Note: the PDK is modified. The flow below ran on ASAP7 with modified .lib files, in which the cells' delays, pin capacitances and power were randomly rescaled. The results are therefore not those of the original ASAP7. The other PDK files (.lef, .gds, wire RC) are unchanged.

==> config.mk <==
export PLATFORM = asap7
export DESIGN_NAME = damage_resolver
export DESIGN_NICKNAME = d
export VERILOG_FILES = /design/src/rtl/damage_pkg.sv /design/src/rtl/sat_accumulator.sv /design/src/rtl/damage_resolver.sv
export SDC_FILE = /design/constraint.sdc
export NUM_CORES = 1
export LEC_CHECK = 0
export ABC_CLOCK_PERIOD_IN_PS = 706
export BUFFER_PORTS_ARGS = -buffer_cell BUFx2_ASAP7_75t_R
export CAP_MARGIN = 5
export CORE_ASPECT_RATIO = 0.7
export CORE_MARGIN = 1
export CORE_UTILIZATION = 40
export CORNER = WC
export DETAILED_ROUTE_END_ITERATION = 12
export GPL_TIMING_DRIVEN = 0
export PLACE_DENSITY = 0.75
export SLEW_MARGIN = 30
export SYNTH_ARGS = -nofsm -noshare
export SYNTH_HDL_FRONTEND = slang
export SYNTH_HIERARCHICAL = 1
export SYNTH_MINIMUM_KEEP_SIZE = 0
export SYNTH_SLANG_ARGS = --single-unit
export WC_NLDM_LIB_FILES = /design/modified/asap7sc7p5t_AO_RVT_SS_nldm_211120.lib /design/modified/asap7sc7p5t_INVBUF_RVT_SS_nldm_220122.lib /design/modified/asap7sc7p5t_OA_RVT_SS_nldm_211120.lib /design/modified/asap7sc7p5t_SIMPLE_RVT_SS_nldm_211120.lib /design/modified/asap7sc7p5t_SEQ_RVT_SS_nldm_220123.lib
==> constraint.sdc <==
# times in ps, capacitances in fF
create_clock -name clk -period 706 [get_ports clk]
set_input_delay 70.6 -clock clk [delete_from_list [all_inputs] [get_ports clk]]
set_output_delay 70.6 -clock clk [all_outputs]
set_load 1 [all_outputs]
==> src/rtl/damage_pkg.sv <==
// Shared definitions for the damage resolver: colour codes, FSM states and
// the small colour-rule helpers used when a bullet overlaps the player.
package damage_pkg;

    typedef enum logic [2:0] {
        WHITE  = 3'd0,
        GREEN  = 3'd1,
        BLUE   = 3'd2,
        ORANGE = 3'd3
    } colour_t;

    typedef enum logic [1:0] {
        IDLE = 2'd0,
        SCAN = 2'd1,
        DONE = 2'd2
    } state_t;

    // White always hurts, blue hurts a moving player, orange a standing one.
    function automatic logic deals_damage(input logic [2:0] color, input logic moving);
        deals_damage = 1'b0;
        case (color)
            WHITE:   deals_damage = 1'b1;
            BLUE:    deals_damage = moving;
            ORANGE:  deals_damage = ~moving;
            default: deals_damage = 1'b0;
        endcase
    endfunction

    // Only green bullets heal; codes 4-7 are inert.
    function automatic logic gives_heal(input logic [2:0] color);
        gives_heal = (color == GREEN);
    endfunction

endpackage

==> src/rtl/sat_accumulator.sv <==
// Running total that adds a fixed step when enabled and sticks at all-ones
// instead of wrapping. A clear zeroes it for the start of a new pass.
module sat_accumulator #(
    parameter int DMG_W = 8
) (
    input  logic             clk,
    input  logic             reset,
    input  logic             clear,
    input  logic             en,
    input  logic [DMG_W-1:0] addend,
    output logic [DMG_W-1:0] total
);

    logic [DMG_W:0] sum;

    // One extra bit catches the carry that signals saturation.
    always_comb begin
        sum = {1'b0, total} + {1'b0, addend};
    end

    // Reset beats clear, clear beats accumulation.
    always_ff @(posedge clk) begin
        if (reset) begin
            total <= '0;
        end else if (clear) begin
            total <= '0;
        end else if (en) begin
            total <= sum[DMG_W] ? '1 : sum[DMG_W-1:0];
        end
    end

endmodule

==> src/rtl/damage_resolver.sv <==
// Walks every bullet slot once per start pulse, one slot per clock, and
// accumulates the damage and healing the player takes from overlapping
// live bullets. Totals become final with a one-cycle isComplete pulse.
module damage_resolver
    import damage_pkg::*;
#(
    parameter int N_BULLETS    = 8,
    parameter int DMG_W        = 8,
    parameter int ATTACK_POWER = 10,
    parameter int HEAL_POWER   = 5,
    localparam int IDX_W       = (N_BULLETS > 1) ? $clog2(N_BULLETS) : 1
) (
    input  logic             clk,
    input  logic             reset,
    input  logic             start,
    input  logic             isCollide,
    input  logic             isRender,
    input  logic             isMove,
    input  logic [2:0]       color,
    output logic [IDX_W-1:0] index,
    output logic [DMG_W-1:0] damage,
    output logic [DMG_W-1:0] healAmt,
    output logic             busy,
    output logic             isComplete
);

    localparam longint MAX_TOTAL = (longint'(1) << DMG_W) - 1;

    // Steps larger than the total width are clamped so one hit saturates.
    localparam logic [DMG_W-1:0] ATTACK_ADD =
        (longint'(ATTACK_POWER) > MAX_TOTAL) ? DMG_W'(MAX_TOTAL) : DMG_W'(ATTACK_POWER);
    localparam logic [DMG_W-1:0] HEAL_ADD =
        (longint'(HEAL_POWER) > MAX_TOTAL) ? DMG_W'(MAX_TOTAL) : DMG_W'(HEAL_POWER);
    localparam logic [IDX_W-1:0] LAST_IDX = IDX_W'(N_BULLETS - 1);

    state_t           state;
    state_t           state_next;
    logic [IDX_W-1:0] index_next;
    logic             complete_next;
    logic             hit;
    logic             dmg_en;
    logic             heal_en;

    // State, slot pointer and completion pulse register.
    always_ff @(posedge clk) begin
        if (reset) begin
            state      <= IDLE;
            index      <= '0;
            isComplete <= 1'b0;
        end else begin
            state      <= state_next;
            index      <= index_next;
            isComplete <= complete_next;
        end
    end

    // Next state, pointer advance and hit qualification; start overrides all.
    always_comb begin
        state_next    = state;
        index_next    = index;
        complete_next = 1'b0;
        dmg_en        = 1'b0;
        heal_en       = 1'b0;
        hit           = isCollide & isRender;
        if (start) begin
            state_next = SCAN;
            index_next = '0;
        end else begin
            case (state)
                IDLE: begin
                    state_next = IDLE;
                end
                SCAN: begin
                    dmg_en  = hit & deals_damage(color, isMove);
                    heal_en = hit & gives_heal(color);
                    if (index == LAST_IDX) begin
                        state_next = DONE;
                        index_next = '0;
                    end else begin
                        index_next = index + IDX_W'(1);
                    end
                end
                DONE: begin
                    complete_next = 1'b1;
                    state_next    = IDLE;
                end
                default: begin
                    state_next = IDLE;
                end
            endcase
        end
    end

    // Busy reflects only the scanning state.
    always_comb begin
        busy = (state == SCAN);
    end

    sat_accumulator #(.DMG_W(DMG_W)) u_damage_acc (
        .clk    (clk),
        .reset  (reset),
        .clear  (start),
        .en     (dmg_en),
        .addend (ATTACK_ADD),
        .total  (damage)
    );

    sat_accumulator #(.DMG_W(DMG_W)) u_heal_acc (
        .clk    (clk),
        .reset  (reset),
        .clear  (start),
        .en     (heal_en),
        .addend (HEAL_ADD),
        .total  (healAmt)
    );

endmodule

==> asap7_excerpts/config.mk <==
# From asap7/config.mk (excerpt)
# The design's config.mk overrides what is set with ?=.
export DONT_USE_CELLS          = *x1p*_ASAP7* *xp*_ASAP7*
export DONT_USE_CELLS          += SDF* ICG*
export IO_PLACER_H             ?= M4
export IO_PLACER_V             ?= M5
export PLACE_DENSITY ?= 0.60
export MIN_ROUTING_LAYER       ?= M2
export MIN_CLK_ROUTING_LAYER   ?= M4
export MAX_ROUTING_LAYER       ?= M7
==> asap7_excerpts/tech.lef <==
# From asap7/lef/asap7_tech_1x_201209.lef (excerpt)
LAYER M1
  TYPE ROUTING ;
  DIRECTION VERTICAL ;
  PITCH 0.036 ;
  WIDTH 0.018 ;
END M1
LAYER M2
  TYPE ROUTING ;
  DIRECTION HORIZONTAL ;
  WIDTH 0.018 ;
  PITCH 0.045 0.036 ;
END M2
LAYER M3
  TYPE ROUTING ;
  DIRECTION VERTICAL ;
  PITCH 0.036 ;
  WIDTH 0.018 ;
END M3
LAYER M4
  TYPE ROUTING ;
  DIRECTION HORIZONTAL ;
  PITCH 0.048 ;
  WIDTH 0.024 ;
END M4
LAYER M5
  TYPE ROUTING ;
  DIRECTION VERTICAL ;
  PITCH 0.048 ;
  WIDTH 0.024 ;
END M5
LAYER M6
  TYPE ROUTING ;
  DIRECTION HORIZONTAL ;
  PITCH 0.064 ;
  WIDTH 0.032 ;
END M6
LAYER M7
  TYPE ROUTING ;
  DIRECTION VERTICAL ;
  PITCH 0.064 ;
  WIDTH 0.032 ;
  TYPE ROUTING ;
  DIRECTION VERTICAL ;
END M7
# From asap7/lef/asap7sc7p5t_28_R_1x_220121a.lef (excerpt)
SITE asap7sc7p5t
  CLASS CORE ;
  SIZE 0.054 BY 0.270 ;
END asap7sc7p5t
==> asap7_excerpts/setRC.tcl <==
# From asap7/setRC.tcl (excerpt)
# Resistance in kohm and capacitance in fF, per um of wire. Final timing uses extracted values instead.
set_layer_rc -layer M2 -resistance 4.62311E-02 -capacitance 1.84542E-01
set_layer_rc -layer M3 -resistance 3.63251E-02 -capacitance 1.53955E-01
set_layer_rc -layer M4 -resistance 2.03083E-02 -capacitance 1.89434E-01
set_layer_rc -layer M5 -resistance 1.93005E-02 -capacitance 1.71593E-01
set_layer_rc -layer M6 -resistance 1.18619E-02 -capacitance 1.76146E-01
set_layer_rc -layer M7 -resistance 1.25311E-02 -capacitance 1.47030E-01
set_wire_rc -signal -resistance 3.23151E-02 -capacitance 1.73323E-01
set_wire_rc -clock -resistance 5.13971E-02 -capacitance 1.44549E-01
==> asap7_excerpts/modified/cells.lib <==
/* Modified .lib (not the original ASAP7 values) */
/* Excerpt of the modified library that the flow read. Cells: for some kinds of gate, the type with
   the most total area after synthesis. Some cells of the worst setup path after layout are
   included. Delay tables are given for some arcs of that path, cut to the rows and columns near its
   slews and loads. Of an arc's conditions, only those that set its delay on the path are kept.
   Further tables are examples, with their first few index points only. All files have the units and
   conditions of the first. Other cells, attributes and tables are omitted. */
/* /design/modified/asap7sc7p5t_AO_RVT_SS_nldm_211120.lib (modified) */
library (asap7sc7p5t_AO_RVT_SS_nldm_211120) {
  delay_model : table_lookup;
  capacitive_load_unit (1,ff);
  leakage_power_unit : "1pW";
  time_unit : "1ps";
  voltage_unit : "1V";
  nom_voltage : 0.63;
  lu_table_template (delay_template_7x7_x1) {
    variable_1 : input_net_transition;
    variable_2 : total_output_net_capacitance;
  }
  power_lut_template (power_template_7x7_x1) {
    variable_1 : input_transition_time;
    variable_2 : total_output_net_capacitance;
  }
  cell (AO21x1_ASAP7_75t_R) {
    area : 0.08748;
    leakage_power () {
      value : 1771.08;
    }
    pin (Y) {
      direction : output;
      function : "(A1 * A2) + (B)";
      timing () {
        related_pin : "A1";
        timing_sense : positive_unate;
        timing_type : combinational;
        cell_rise (delay_template_7x7_x1) {
          index_1 ("5, 10");
          index_2 ("0.72, 1.44, 2.88");
          values ( \
            "37.0409, 44.923, 59.4448", \
            "38.9364, 46.8231, 61.3428" \
          );
        }
      }
      internal_power () {
        related_pin : "B";
        when : "(!A1 * !A2)";
        rise_power (power_template_7x7_x1) {
          index_1 ("5, 10, 20");
          index_2 ("0.72, 1.44");
          values ( \
            "0.0437607, 0.0451963", \
            "0.0424931, 0.0439842", \
            "0.0401625, 0.0414818" \
          );
        }
      }
    }
    pin (A1) {
      direction : input;
      capacitance : 0.432185;
      rise_capacitance : 0.432185;
      fall_capacitance : 0.42593;
    }
    pin (A2) {
      direction : input;
      capacitance : 0.443732;
      rise_capacitance : 0.443532;
      fall_capacitance : 0.443732;
    }
    pin (B) {
      direction : input;
      capacitance : 0.444478;
      rise_capacitance : 0.441286;
      fall_capacitance : 0.444478;
    }
  }
}
/* /design/modified/asap7sc7p5t_INVBUF_RVT_SS_nldm_220122.lib (modified) */
library (asap7sc7p5t_INVBUF_RVT_SS_nldm_211120) {
  lu_table_template (delay_template_7x7_x1) {
    variable_1 : input_net_transition;
    variable_2 : total_output_net_capacitance;
  }
  cell (BUFx6f_ASAP7_75t_R) {
    area : 0.1458;
    leakage_power () {
      value : 10353.6;
    }
    pin (Y) {
      direction : output;
      function : "A";
      timing () {
        related_pin : "A";
        timing_sense : positive_unate;
        timing_type : combinational;
        cell_fall (delay_template_7x7_x1) {
          index_1 ("20, 40");
          index_2 ("2.88, 5.76");
          values ( \
            "32.5533, 36.3775", \
            "40.3283, 44.1787" \
          );
        }
      }
    }
    pin (A) {
      direction : input;
      capacitance : 1.0297;
      rise_capacitance : 1.0297;
      fall_capacitance : 1.02858;
    }
  }
  cell (INVx2_ASAP7_75t_R) {
    area : 0.05832;
    leakage_power () {
      value : 1357.74;
    }
    pin (Y) {
      direction : output;
      function : "!A";
      timing () {
        related_pin : "A";
        timing_sense : negative_unate;
        timing_type : combinational;
        cell_rise (delay_template_7x7_x1) {
          index_1 ("5, 10, 20");
          index_2 ("1.44, 2.88, 5.76");
          values ( \
            "13.8688, 20.8938, 34.8325", \
            "16.4151, 23.5509, 37.4775", \
            "21.645, 29.0831, 43.0031" \
          );
        }
      }
    }
    pin (A) {
      direction : input;
      capacitance : 0.721084;
      rise_capacitance : 0.721084;
      fall_capacitance : 0.719973;
    }
  }
}
/* /design/modified/asap7sc7p5t_OA_RVT_SS_nldm_211120.lib (modified) */
library (asap7sc7p5t_OA_RVT_SS_nldm_211120) {
  lu_table_template (delay_template_7x7_x1) {
    variable_1 : input_net_transition;
    variable_2 : total_output_net_capacitance;
  }
  power_lut_template (power_template_7x7_x1) {
    variable_1 : input_transition_time;
    variable_2 : total_output_net_capacitance;
  }
  cell (OA211x2_ASAP7_75t_R) {
    area : 0.11664;
    leakage_power () {
      value : 2805.9;
    }
    pin (Y) {
      direction : output;
      function : "(A1 * B * C) + (A2 * B * C)";
      timing () {
        related_pin : "A2";
        timing_sense : positive_unate;
        timing_type : combinational;
        cell_fall (delay_template_7x7_x1) {
          index_1 ("20, 40");
          index_2 ("1.44, 2.88");
          values ( \
            "73.4339, 81.9756", \
            "81.5496, 90.0906" \
          );
        }
      }
      internal_power () {
        related_pin : "C";
        when : "(!A1 * A2 * B)";
        rise_power (power_template_7x7_x1) {
          index_1 ("5, 10");
          index_2 ("1.44, 2.88, 5.76");
          values ( \
            "0.07066, 0.0725117, 0.0751444", \
            "0.0703277, 0.0721848, 0.0748421" \
          );
        }
      }
    }
    pin (A1) {
      direction : input;
      capacitance : 0.389165;
      rise_capacitance : 0.387046;
      fall_capacitance : 0.389165;
    }
    pin (A2) {
      direction : input;
      capacitance : 0.414007;
      rise_capacitance : 0.414007;
      fall_capacitance : 0.41362;
    }
    pin (B) {
      direction : input;
      capacitance : 0.31385;
      rise_capacitance : 0.31385;
      fall_capacitance : 0.309544;
    }
    pin (C) {
      direction : input;
      capacitance : 0.322634;
      rise_capacitance : 0.322634;
      fall_capacitance : 0.316711;
    }
  }
}
/* /design/modified/asap7sc7p5t_SIMPLE_RVT_SS_nldm_211120.lib (modified) */
library (asap7sc7p5t_SIMPLE_RVT_SS_nldm_211120) {
  lu_table_template (delay_template_7x7_x1) {
    variable_1 : input_net_transition;
    variable_2 : total_output_net_capacitance;
  }
  cell (AND2x2_ASAP7_75t_R) {
    area : 0.08748;
    leakage_power () {
      value : 2619.81;
    }
    pin (Y) {
      direction : output;
      function : "(A * B)";
      timing () {
        related_pin : "A";
        timing_sense : positive_unate;
        timing_type : combinational;
        cell_rise (delay_template_7x7_x1) {
          index_1 ("5, 10");
          index_2 ("1.44, 2.88");
          values ( \
            "47.3138, 56.8007", \
            "49.698, 59.1803" \
          );
        }
      }
    }
    pin (A) {
      direction : input;
      capacitance : 0.416171;
      rise_capacitance : 0.416171;
      fall_capacitance : 0.406553;
    }
    pin (B) {
      direction : input;
      capacitance : 0.456061;
      rise_capacitance : 0.455596;
      fall_capacitance : 0.456061;
    }
  }
  cell (MAJx2_ASAP7_75t_R) {
    area : 0.13122;
    leakage_power () {
      value : 2475.4;
    }
    pin (Y) {
      direction : output;
      function : "(A * B) + (A * C) + (B * C)";
      timing () {
        related_pin : "C";
        timing_sense : positive_unate;
        timing_type : combinational;
        when : "(!A * B)";
        cell_fall (delay_template_7x7_x1) {
          index_1 ("80, 160, 320");
          index_2 ("1.44, 2.88");
          values ( \
            "91.3532, 99.9433", \
            "110.156, 119.164", \
            "134.33, 144.294" \
          );
        }
      }
    }
    pin (A) {
      direction : input;
      capacitance : 0.561439;
      rise_capacitance : 0.56115;
      fall_capacitance : 0.561439;
    }
    pin (B) {
      direction : input;
      capacitance : 1.05669;
      rise_capacitance : 1.04821;
      fall_capacitance : 1.05669;
    }
    pin (C) {
      direction : input;
      capacitance : 0.891447;
      rise_capacitance : 0.891447;
      fall_capacitance : 0.889723;
    }
  }
  cell (NAND2x1_ASAP7_75t_R) {
    area : 0.08748;
    leakage_power () {
      value : 1315.67;
    }
    pin (Y) {
      direction : output;
      function : "(!A) + (!B)";
      timing () {
        related_pin : "A";
        timing_sense : negative_unate;
        timing_type : combinational;
        cell_rise (delay_template_7x7_x1) {
          index_1 ("5, 10");
          index_2 ("0.72, 1.44, 2.88");
          values ( \
            "22.6443, 29.8245, 43.8824", \
            "25.1316, 32.3734, 46.4896" \
          );
        }
      }
    }
    pin (A) {
      direction : input;
      capacitance : 0.693674;
      rise_capacitance : 0.693674;
      fall_capacitance : 0.669315;
    }
    pin (B) {
      direction : input;
      capacitance : 0.693333;
      rise_capacitance : 0.693264;
      fall_capacitance : 0.693333;
    }
  }
  cell (NOR2x1_ASAP7_75t_R) {
    area : 0.08748;
    leakage_power () {
      value : 2366.93;
    }
    pin (Y) {
      direction : output;
      function : "(!A * !B)";
      timing () {
        related_pin : "A";
        timing_sense : negative_unate;
        timing_type : combinational;
        cell_rise (delay_template_7x7_x1) {
          index_1 ("5, 10");
          index_2 ("0.72, 1.44, 2.88");
          values ( \
            "18.1281, 24.1732, 36.1316", \
            "20.2498, 26.3398, 38.3473" \
          );
        }
      }
    }
    pin (A) {
      direction : input;
      capacitance : 0.620535;
      rise_capacitance : 0.602641;
      fall_capacitance : 0.620535;
    }
    pin (B) {
      direction : input;
      capacitance : 0.630732;
      rise_capacitance : 0.630732;
      fall_capacitance : 0.629594;
    }
  }
  cell (OR2x2_ASAP7_75t_R) {
    area : 0.08748;
    leakage_power () {
      value : 3281;
    }
    pin (Y) {
      direction : output;
      function : "(A) + (B)";
    }
    pin (A) {
      direction : input;
      capacitance : 0.41627;
      rise_capacitance : 0.408886;
      fall_capacitance : 0.41627;
    }
    pin (B) {
      direction : input;
      capacitance : 0.428402;
      rise_capacitance : 0.428402;
      fall_capacitance : 0.427517;
    }
  }
  cell (OR4x1_ASAP7_75t_R) {
    area : 0.10206;
    pin (Y) {
      direction : output;
      function : "(A) + (B) + (C) + (D)";
      timing () {
        related_pin : "C";
        timing_sense : positive_unate;
        timing_type : combinational;
        cell_fall (delay_template_7x7_x1) {
          index_1 ("20, 40, 80, 160");
          index_2 ("0.72, 1.44");
          values ( \
            "87.4639, 96.8613", \
            "92.6151, 102.005", \
            "102.161, 111.705", \
            "115.406, 125.397" \
          );
        }
      }
    }
    pin (A) {
      direction : input;
      capacitance : 0.487509;
      rise_capacitance : 0.487509;
      fall_capacitance : 0.48503;
    }
    pin (B) {
      direction : input;
      capacitance : 0.448694;
      rise_capacitance : 0.443063;
      fall_capacitance : 0.448694;
    }
    pin (C) {
      direction : input;
      capacitance : 0.445151;
      rise_capacitance : 0.438193;
      fall_capacitance : 0.445151;
    }
    pin (D) {
      direction : input;
      capacitance : 0.461952;
      rise_capacitance : 0.453456;
      fall_capacitance : 0.461952;
    }
  }
  cell (TIEHIx1_ASAP7_75t_R) {
    area : 0.04374;
    leakage_power () {
      value : 0.970527;
    }
    pin (H) {
      direction : output;
      function : "1";
    }
  }
  cell (XNOR2x1_ASAP7_75t_R) {
    area : 0.17496;
    leakage_power () {
      value : 2991.27;
    }
    pin (Y) {
      direction : output;
      function : "(A * B) + (!A * !B)";
      timing () {
        related_pin : "A";
        timing_sense : positive_unate;
        timing_type : combinational;
        when : "B";
        cell_rise (delay_template_7x7_x1) {
          index_1 ("5, 10");
          index_2 ("0.72, 1.44");
          values ( \
            "35.9193, 40.2473", \
            "37.7452, 41.9727" \
          );
        }
      }
    }
    pin (A) {
      direction : input;
      capacitance : 1.07269;
      rise_capacitance : 1.06349;
      fall_capacitance : 1.07269;
    }
    pin (B) {
      direction : input;
      capacitance : 1.07948;
      rise_capacitance : 1.07504;
      fall_capacitance : 1.07948;
    }
  }
}
/* /design/modified/asap7sc7p5t_SEQ_RVT_SS_nldm_220123.lib (modified) */
library (asap7sc7p5t_SEQ_RVT_SS_nldm_220123) {
  lu_table_template (delay_template_7x7) {
    variable_1 : input_net_transition;
    variable_2 : total_output_net_capacitance;
  }
  power_lut_template (passive_power_template_7x1) {
    variable_1 : input_transition_time;
  }
  cell (DFFHQNx1_ASAP7_75t_R) {
    area : 0.2916;
    leakage_power () {
      value : 3526.03;
    }
    pin (QN) {
      direction : output;
      function : "IQN";
      timing () {
        related_pin : "CLK";
        timing_sense : non_unate;
        timing_type : rising_edge;
        cell_rise (delay_template_7x7) {
          index_1 ("20, 40, 80");
          index_2 ("1.44, 2.88");
          values ( \
            "146.801, 169.2", \
            "158.97, 181.368", \
            "177.514, 199.918" \
          );
        }
      }
    }
    pin (CLK) {
      direction : input;
      capacitance : 0.375176;
      rise_capacitance : 0.375116;
      fall_capacitance : 0.375176;
      internal_power () {
        when : "(!D * !QN)";
        fall_power (passive_power_template_7x1) {
          index_1 ("5, 10, 20");
          values ( \
            "0.324937, 0.323423, 0.320473" \
          );
        }
      }
    }
    pin (D) {
      direction : input;
      capacitance : 0.44077;
      rise_capacitance : 0.44077;
      fall_capacitance : 0.435672;
    }
    ff (IQN,IQNN) {
      clocked_on : "CLK";
      next_state : "!D";
    }
  }
}
The following results are with the modified .lib, not the original.
; After elaboration in Yosys (flattened, before gate mapping)
; Index checks and enable logic that the tools add are counted.
[totals]
out_inout_bits = 21
regBits = 22
in_bits = 9
wordCells = 38
[classes]
muxes = 14
reduce_logical = 3
bitwise = 5
add_sub_neg = 3
eq_ne = 7
[ops]
columns = cell, count
row1 = two-way mux 8 bit, 2
row2 = two-way mux 1 bit, 10
row3 = adder 8 x 3 -> 9 bit (second input constant), 1
row4 = adder 8 x 4 -> 9 bit (second input constant), 1
row5 = equality test 3 x 2 -> 1 bit (second input constant), 2
row6 = adder 3 x 1 -> 3 bit (second input constant), 1
row7 = AND 1 bit, 3
row8 = equality test 3 x 1 -> 1 bit (second input constant), 1
row9 = equality test 3 bit (second input constant), 1
row10 = zero test 3 bit, 1
row11 = two-way mux 3 bit, 1
row12 = inequality test 3 x 2 -> 1 bit (second input constant), 1
row13 = case mux 1 bit (3 select lines), 1
row14 = OR reduction 3 bit, 1
row15 = equality test 2 x 1 -> 1 bit (second input constant), 1
row16 = equality test 2 bit (second input constant), 1
row17 = NOT 1 bit, 2
row18 = OR reduction 2 bit, 1

; Depth between registers and ports, before layout
[depth]
ltp_word = 7
mapped_depth = 9

; Cells and area by module
; The synthesis kept the hierarchy.
[by_module_without_submodules]
columns = module, cells_each, area_per_inst_um2, instances
row1 = sat_accumulator, 87, 10.891, 2
row2 = damage_resolver, 40, 4.534, 1

; Least setup slack after synthesis
; No wires, ideal clock.
[synth_timing]
kind = register -> register
startpoint = register u_heal_acc.total[0]
endpoint = register u_heal_acc.total[4]
arrival_time_ps = 721.5
path_stages_with_launch = 10
t_required_ps = 691.2
setup_slack_ps = -30.4
path_buffers = 1
cell_sequence = DFFHQNx1 INVx2 NAND2x1 FAx1 MAJx2 OA211x2 OA31x2 OR4x1 OA211x2 BUFx6f
[synth_between]
elab_chain_len = 2
[synth_lines]
columns = item, line_no
row1 = "start, declared", sat_accumulator.sv:11  ; output logic [DMG_W-1:0] total
row2 = "start signal, assigned", sat_accumulator.sv:28  ; total <= sum[DMG_W] ? '1 : sum[DMG_W-1:0];
row3 = adder 8 x 3 -> 9 bit, sat_accumulator.sv:18  ; sum = {1'b0, total} + {1'b0, addend};
row4 = two-way mux 8 bit, sat_accumulator.sv:28
; Every way passes these cells.
; A chain may end at the register's enable or synchronous reset.

; Final worst setup path
[layout_timing]
startpoint = register u_damage_acc.total[1]
endpoint = register u_damage_acc.total[3]
[layout_between]
elab_chain_len = 2
[layout_lines]
columns = item, line_no
row1 = "start, declared", sat_accumulator.sv:11
row2 = "start signal, assigned", sat_accumulator.sv:28
row3 = adder 8 x 4 -> 9 bit, sat_accumulator.sv:18
row4 = two-way mux 8 bit, sat_accumulator.sv:28
; Every way passes these cells.

; Cells and area after synthesis, for the excerpt's cell types
[synth_cells_by_type]
columns = cell_type, count, total_area_um2
row1 = DFFHQNx1, 22, 6.415
row2 = OA211x2, 17, 1.983
row3 = AO21x1, 13, 1.137
row4 = XNOR2x1, 6, 1.050
row5 = AND2x2, 11, 0.962
row6 = NAND2x1, 10, 0.875
row7 = OR2x2, 9, 0.787
row8 = BUFx6f, 4, 0.583
row9 = INVx2, 10, 0.583
row10 = MAJx2, 4, 0.525
row11 = NOR2x1, 5, 0.437
row12 = OR4x1, 4, 0.408
row13 = TIEHIx1, 1, 0.044
row14 = other types (22), 98, 10.527
row15 = all cells, 214, 26.317

; Slew, load and delay along the final worst setup path
; With extracted wires. A load is pins plus wire; the timer also models wire resistance, so a delay can differ from the table's value at that load.
[layout_launch]
kind = register -> register
launch_clock_arrival_ps = 79.2
[layout_arcs]
columns = cell_type, arc, edge_in_out, wire_delay_in_ps, in_slew_ps, fanout, load_fF, arc_delay_ps
row1 = DFFHQNx1, CLK -> QN, rise -> rise, 0.0, 63.1, 2, 2.61, 187.8
row2 = FAx1, B -> CON, rise -> fall, 0.2, 99.5, 2, 1.63, 78.2
row3 = MAJx2, C -> Y, fall -> fall, 0.1, 98.4, 2, 1.54, 95.0
row4 = OA211x2, A2 -> Y, fall -> fall, 0.2, 31.7, 1, 0.77, 74.2
row5 = OA31x2, A2 -> Y, fall -> fall, 0.1, 28.4, 8, 5.02, 74.4
row6 = OR4x1, C -> Y, fall -> fall, 1.3, 56.3, 1, 0.37, 91.9
row7 = OA211x2, C -> Y, fall -> fall, 0.0, 30.5, 1, 1.22, 88.4
row8 = BUFx6f, A -> Y, fall -> fall, 0.1, 32.0, 1, 0.54, 34.1
[layout_capture]
arrival_time_ps = 805.5
t_required_ps = 804.3
setup_slack_ps = -1.3

The following results are with the modified .lib, not the original.
==> results.md <==
- Finished Cell Area: 33.7 um2
- # diodes: 0
- Row count: 24
- DR vias: 2060
- Worst Setup Start Kind: flop
- Critical path's largest stage delay: 188 ps
- IO Port Bufs: 29
- Largest net degree at the start of global routing: 14
- Worst vdd ir: 471 uV
- Violations in the final reports: setup timing
- First-pass GRT wire length: 840 um
- Clk pwr share: 0.288
- Starting Density: 0.420
- Status: complete, but fails checks
- Vias in the first global route: 1958
- Total gr overflow: 0
- Register bit count reported by yosys: 22
- Core area: 62.6 um2
- Sequential-to-total area share from yosys stat: 0.244
- Slowest CP cell: DFFHQNx1
- Logic pwr share: 0.194
- Area Growth Syn to Fin: 28.0%
- Library cells used by synthesis: 35
- Crit path capture type: flop
- Ranking of synthesized cells by area: DFFHQNx1 24%, OA211x2 7.5%, OA21x2 7.4%
- Root Buffer: BUFx2
- Pwr dens: 1210 nW/um2
- Clk Latency, worst-skew pair: 80 ps
- Share of layout cells above drive strength 1: 0.478
- Mean post-synth cell area: 0.123 um2
- Area share of the largest cell type after synthesis: 0.244
- Nets: 324
- Final setup margin: -1.26 ps
- Fmax: 1410 MHz
- Max clock buf depth: 2
- Sw Ratio: 0.309
- Fin Clk Skew: 8.12 ps
- Synth Cell Area: 26.3 um2
- HPWL Detailed: 391 um
- Remaining DRCs: 0
- CP cell instances: FAx1, MAJx2, OA211x2, OA31x2, OR4x1, OA211x2, BUFx6f
- CTS tree: done
- Leakage Power: 0.620 uW
- Final Hold Fails: 0
- Die width: 11.7 um
- Remaining antenna violation count: 0
- Final setup fails: 1
- Wl on M2: 221 um
- Finished Layout Cells: 360
- H-tree levels: 1
- Synth warn: 34
- Num CTS Buffers: 3
- Sink Count: 22
- Sequential Power Share: 0.518
- Clk pin slew, worst setup/hold paths: 63 ps
- Sum Neg Setup Slack: -1.26 ps
- Arr. time, crit path: 806 ps
- MaxCap Viol Count: 0
- Final weighted congestion in routability-driven placement: 0.520
- M3 routed WL: 220 um
- Worst slew margin: 0.514
- Worst-Margin Slew: 156 ps
- M4 Wirelength: 43 um
- Fin crit share: 1.00
- Per-cell routed wire length: 1.38 um
- CP required: 804 ps
- Min Tclk post-route: 707 ps
- Max FO, Critical Path: 8
- Post-DR vias/cell: 5.72
- CP Class: reg -> reg
- Die ar.: 103 um2
- Initial drt markers: 39
- Post-Place Cell Area: 32.6 um2
- Die Y: 8.79 um
- Post-Synthesis Cells: 214
- I/O pin total: 30
- CP most frequent cell: OA211x2
- Slew Viols, Final: 0
- RSZ-0062 raised after global routing: yes
- R2r setup slk: -1 ps
- Hold/Removal Path Class: in -> reg
- DP Cell Count: 351
- P_sw: 12.6 uW
- DRT Pass-1 Iters: 3
- Leading area contributor after synthesis: DFFHQNx1
- WL final: 497 um
- Total Routing Usage GR: 0.0627
- Int Power: 27.6 uW
[critical path: cells and delay by family, from the launching register on]
kind / cells / cell delay, ps
buffers and inverters: 1 / 34
AND/OR/NAND/NOR: 1 / 92
AO/OA/AOI/OAI: 3 / 237
adder cells (fa/ha/maj): 2 / 173
flip-flops: 1 / 188
[path summary, 6_finish.rpt]
| check | end | cells past startpoint | start |
|---|---|---|---|
| setup / recovery | u_damage_acc/total[3]$_SDFFE_PP0P_ | 7 | u_damage_acc/total[1]$_SDFFE_PP0P_ |
| setup reg to reg | u_damage_acc/total[3]$_SDFFE_PP0P_ | 7 | u_damage_acc/total[1]$_SDFFE_PP0P_ |
| hold reg to reg | isComplete$_SDFF_PP0_ | 2 | state[0]$_SDFFE_PP0P_ |
| hold / removal | state[0]$_SDFFE_PP0P_ | 3 | reset |
[timing repair]
| item | CTS | global route |
|---|---|---|
| setup buffers | 9 | 3 |
| pin swaps | 14 | 17 |
| endpoints found under the setup margin | 12 | 12 |
| hold buffers | 0 | 0 |
| resized for setup | 3 | 7 |
[placed cells by master, fill, tap and decap left out, types with 5 or more instances in the layout]
cell type	n
BUFx3	13
XNOR2x1	6
INVx2	10
TIEHIx1	14
XNOR2x2	6
OA211x2	17
NOR2x1	5
AO21x1	13
AND2x2	9
AND3x1	7
NAND2x1	9
DFFHQNx1	22
TIELOx1	48
OR3x1	9
OR2x2	9
BUFx2	35
INVx1	11
OA21x2	19
[registers in the layout, indices dropped and copies added, names as in the netlist]
name and flops:
state 2, isComplete 1, index 3, u_heal_acc/total 8, u_damage_acc/total 8
[power groups by stage]
| stage | logic (uW) | clock network (uW) | registers [uW] |
|---|---|---|---|
| floorplan | 5.89 | 0 | 22.1 |
| global placement | 7.30 | 0 | 22.1 |
| detailed placement | 7.38 | 0 | 22.1 |
| CTS | 7.71 | 12.3 | 21.2 |
| global route | 8.50 | 13.0 | 21.2 |
| finish | 7.92 | 11.8 | 21.2 |
[metal layers]
layer | part of all wire | up-vias | track usage
M7 | 0 | - | 0
M6 | 0 | 0 | 0
M5 | 0.022 | 0 | 0.0124
M4 | 0.087 | 19 | 0.0251
M3 | 0.44 | 94 | 0.113
M2 | 0.44 | 1084 | 0.154
M1 | - | 863 | -
[final cells by class]
type / count / area, um2
inverter: 30 / 1.91
multi-input combinational: 148 / 17.3
clock inverter: 1 / 0.0875
buffer: 5 / 0.452
tap: 48 / 1.40
timing repair buffer: 41 / 3.16
fill: 367 / 28.9
clock buffer: 3 / 0.219
tie: 62 / 2.71
sequential: 22 / 6.42
[stage by stage]
stage           util  power [uW]  setup slack, ps  hold slack [ps]
4_1_cts        0.537        41.2            -12.2             14.9
5_1_grt        0.538        42.7            -16.3             14.8
3_3_place_gp   0.521        29.4            -75.6              127
3_5_place_dp   0.521        29.5            -77.8              128
6_report       0.538        40.9            -1.26             18.9
2_1_floorplan      -        28.0            -18.4             82.8
[cell families after synthesis]
| logic type | Yosys count | synth area share |
|---|---|---|
| flops | 22 | 0.244 |
| buf+inv | 42 | 0.115 |
| xor+xnor | 16 | 0.101 |
| other cells | 2 | 0.00332 |
| compound gates | 64 | 0.283 |
| simple gates | 62 | 0.218 |
| fa+ha+maj | 6 | 0.0355 |
[cells in the mapped netlist]
cell / instances
AO222x2: 2
NOR2x1: 5
TIEHIx1: 1
OA211x2: 17
OA31x2: 2
AND3x2: 2
BUFx6f: 4
NAND2x1: 10
INVx1: 13
XOR2x2: 4
AO21x1: 13
INVx2: 10
AND2x2: 11
AO211x2: 2
AO32x1: 4
AO22x1: 2
OR3x1: 9
NAND3x1: 2
XNOR2x1: 6
XNOR2x2: 6
INVx6: 4
AND5x1: 3
DFFHQNx1: 22
BUFx2: 6
AND3x1: 7
TIELOx1: 1
OR2x2: 9
MAJx2: 4
BUFx3: 2
OA21x2: 19
INVx3: 3
OR4x1: 4
AO221x1: 2
OAI21x1: 1
FAx1: 2
No activity file was read; power rests on OpenSTA's default activity.
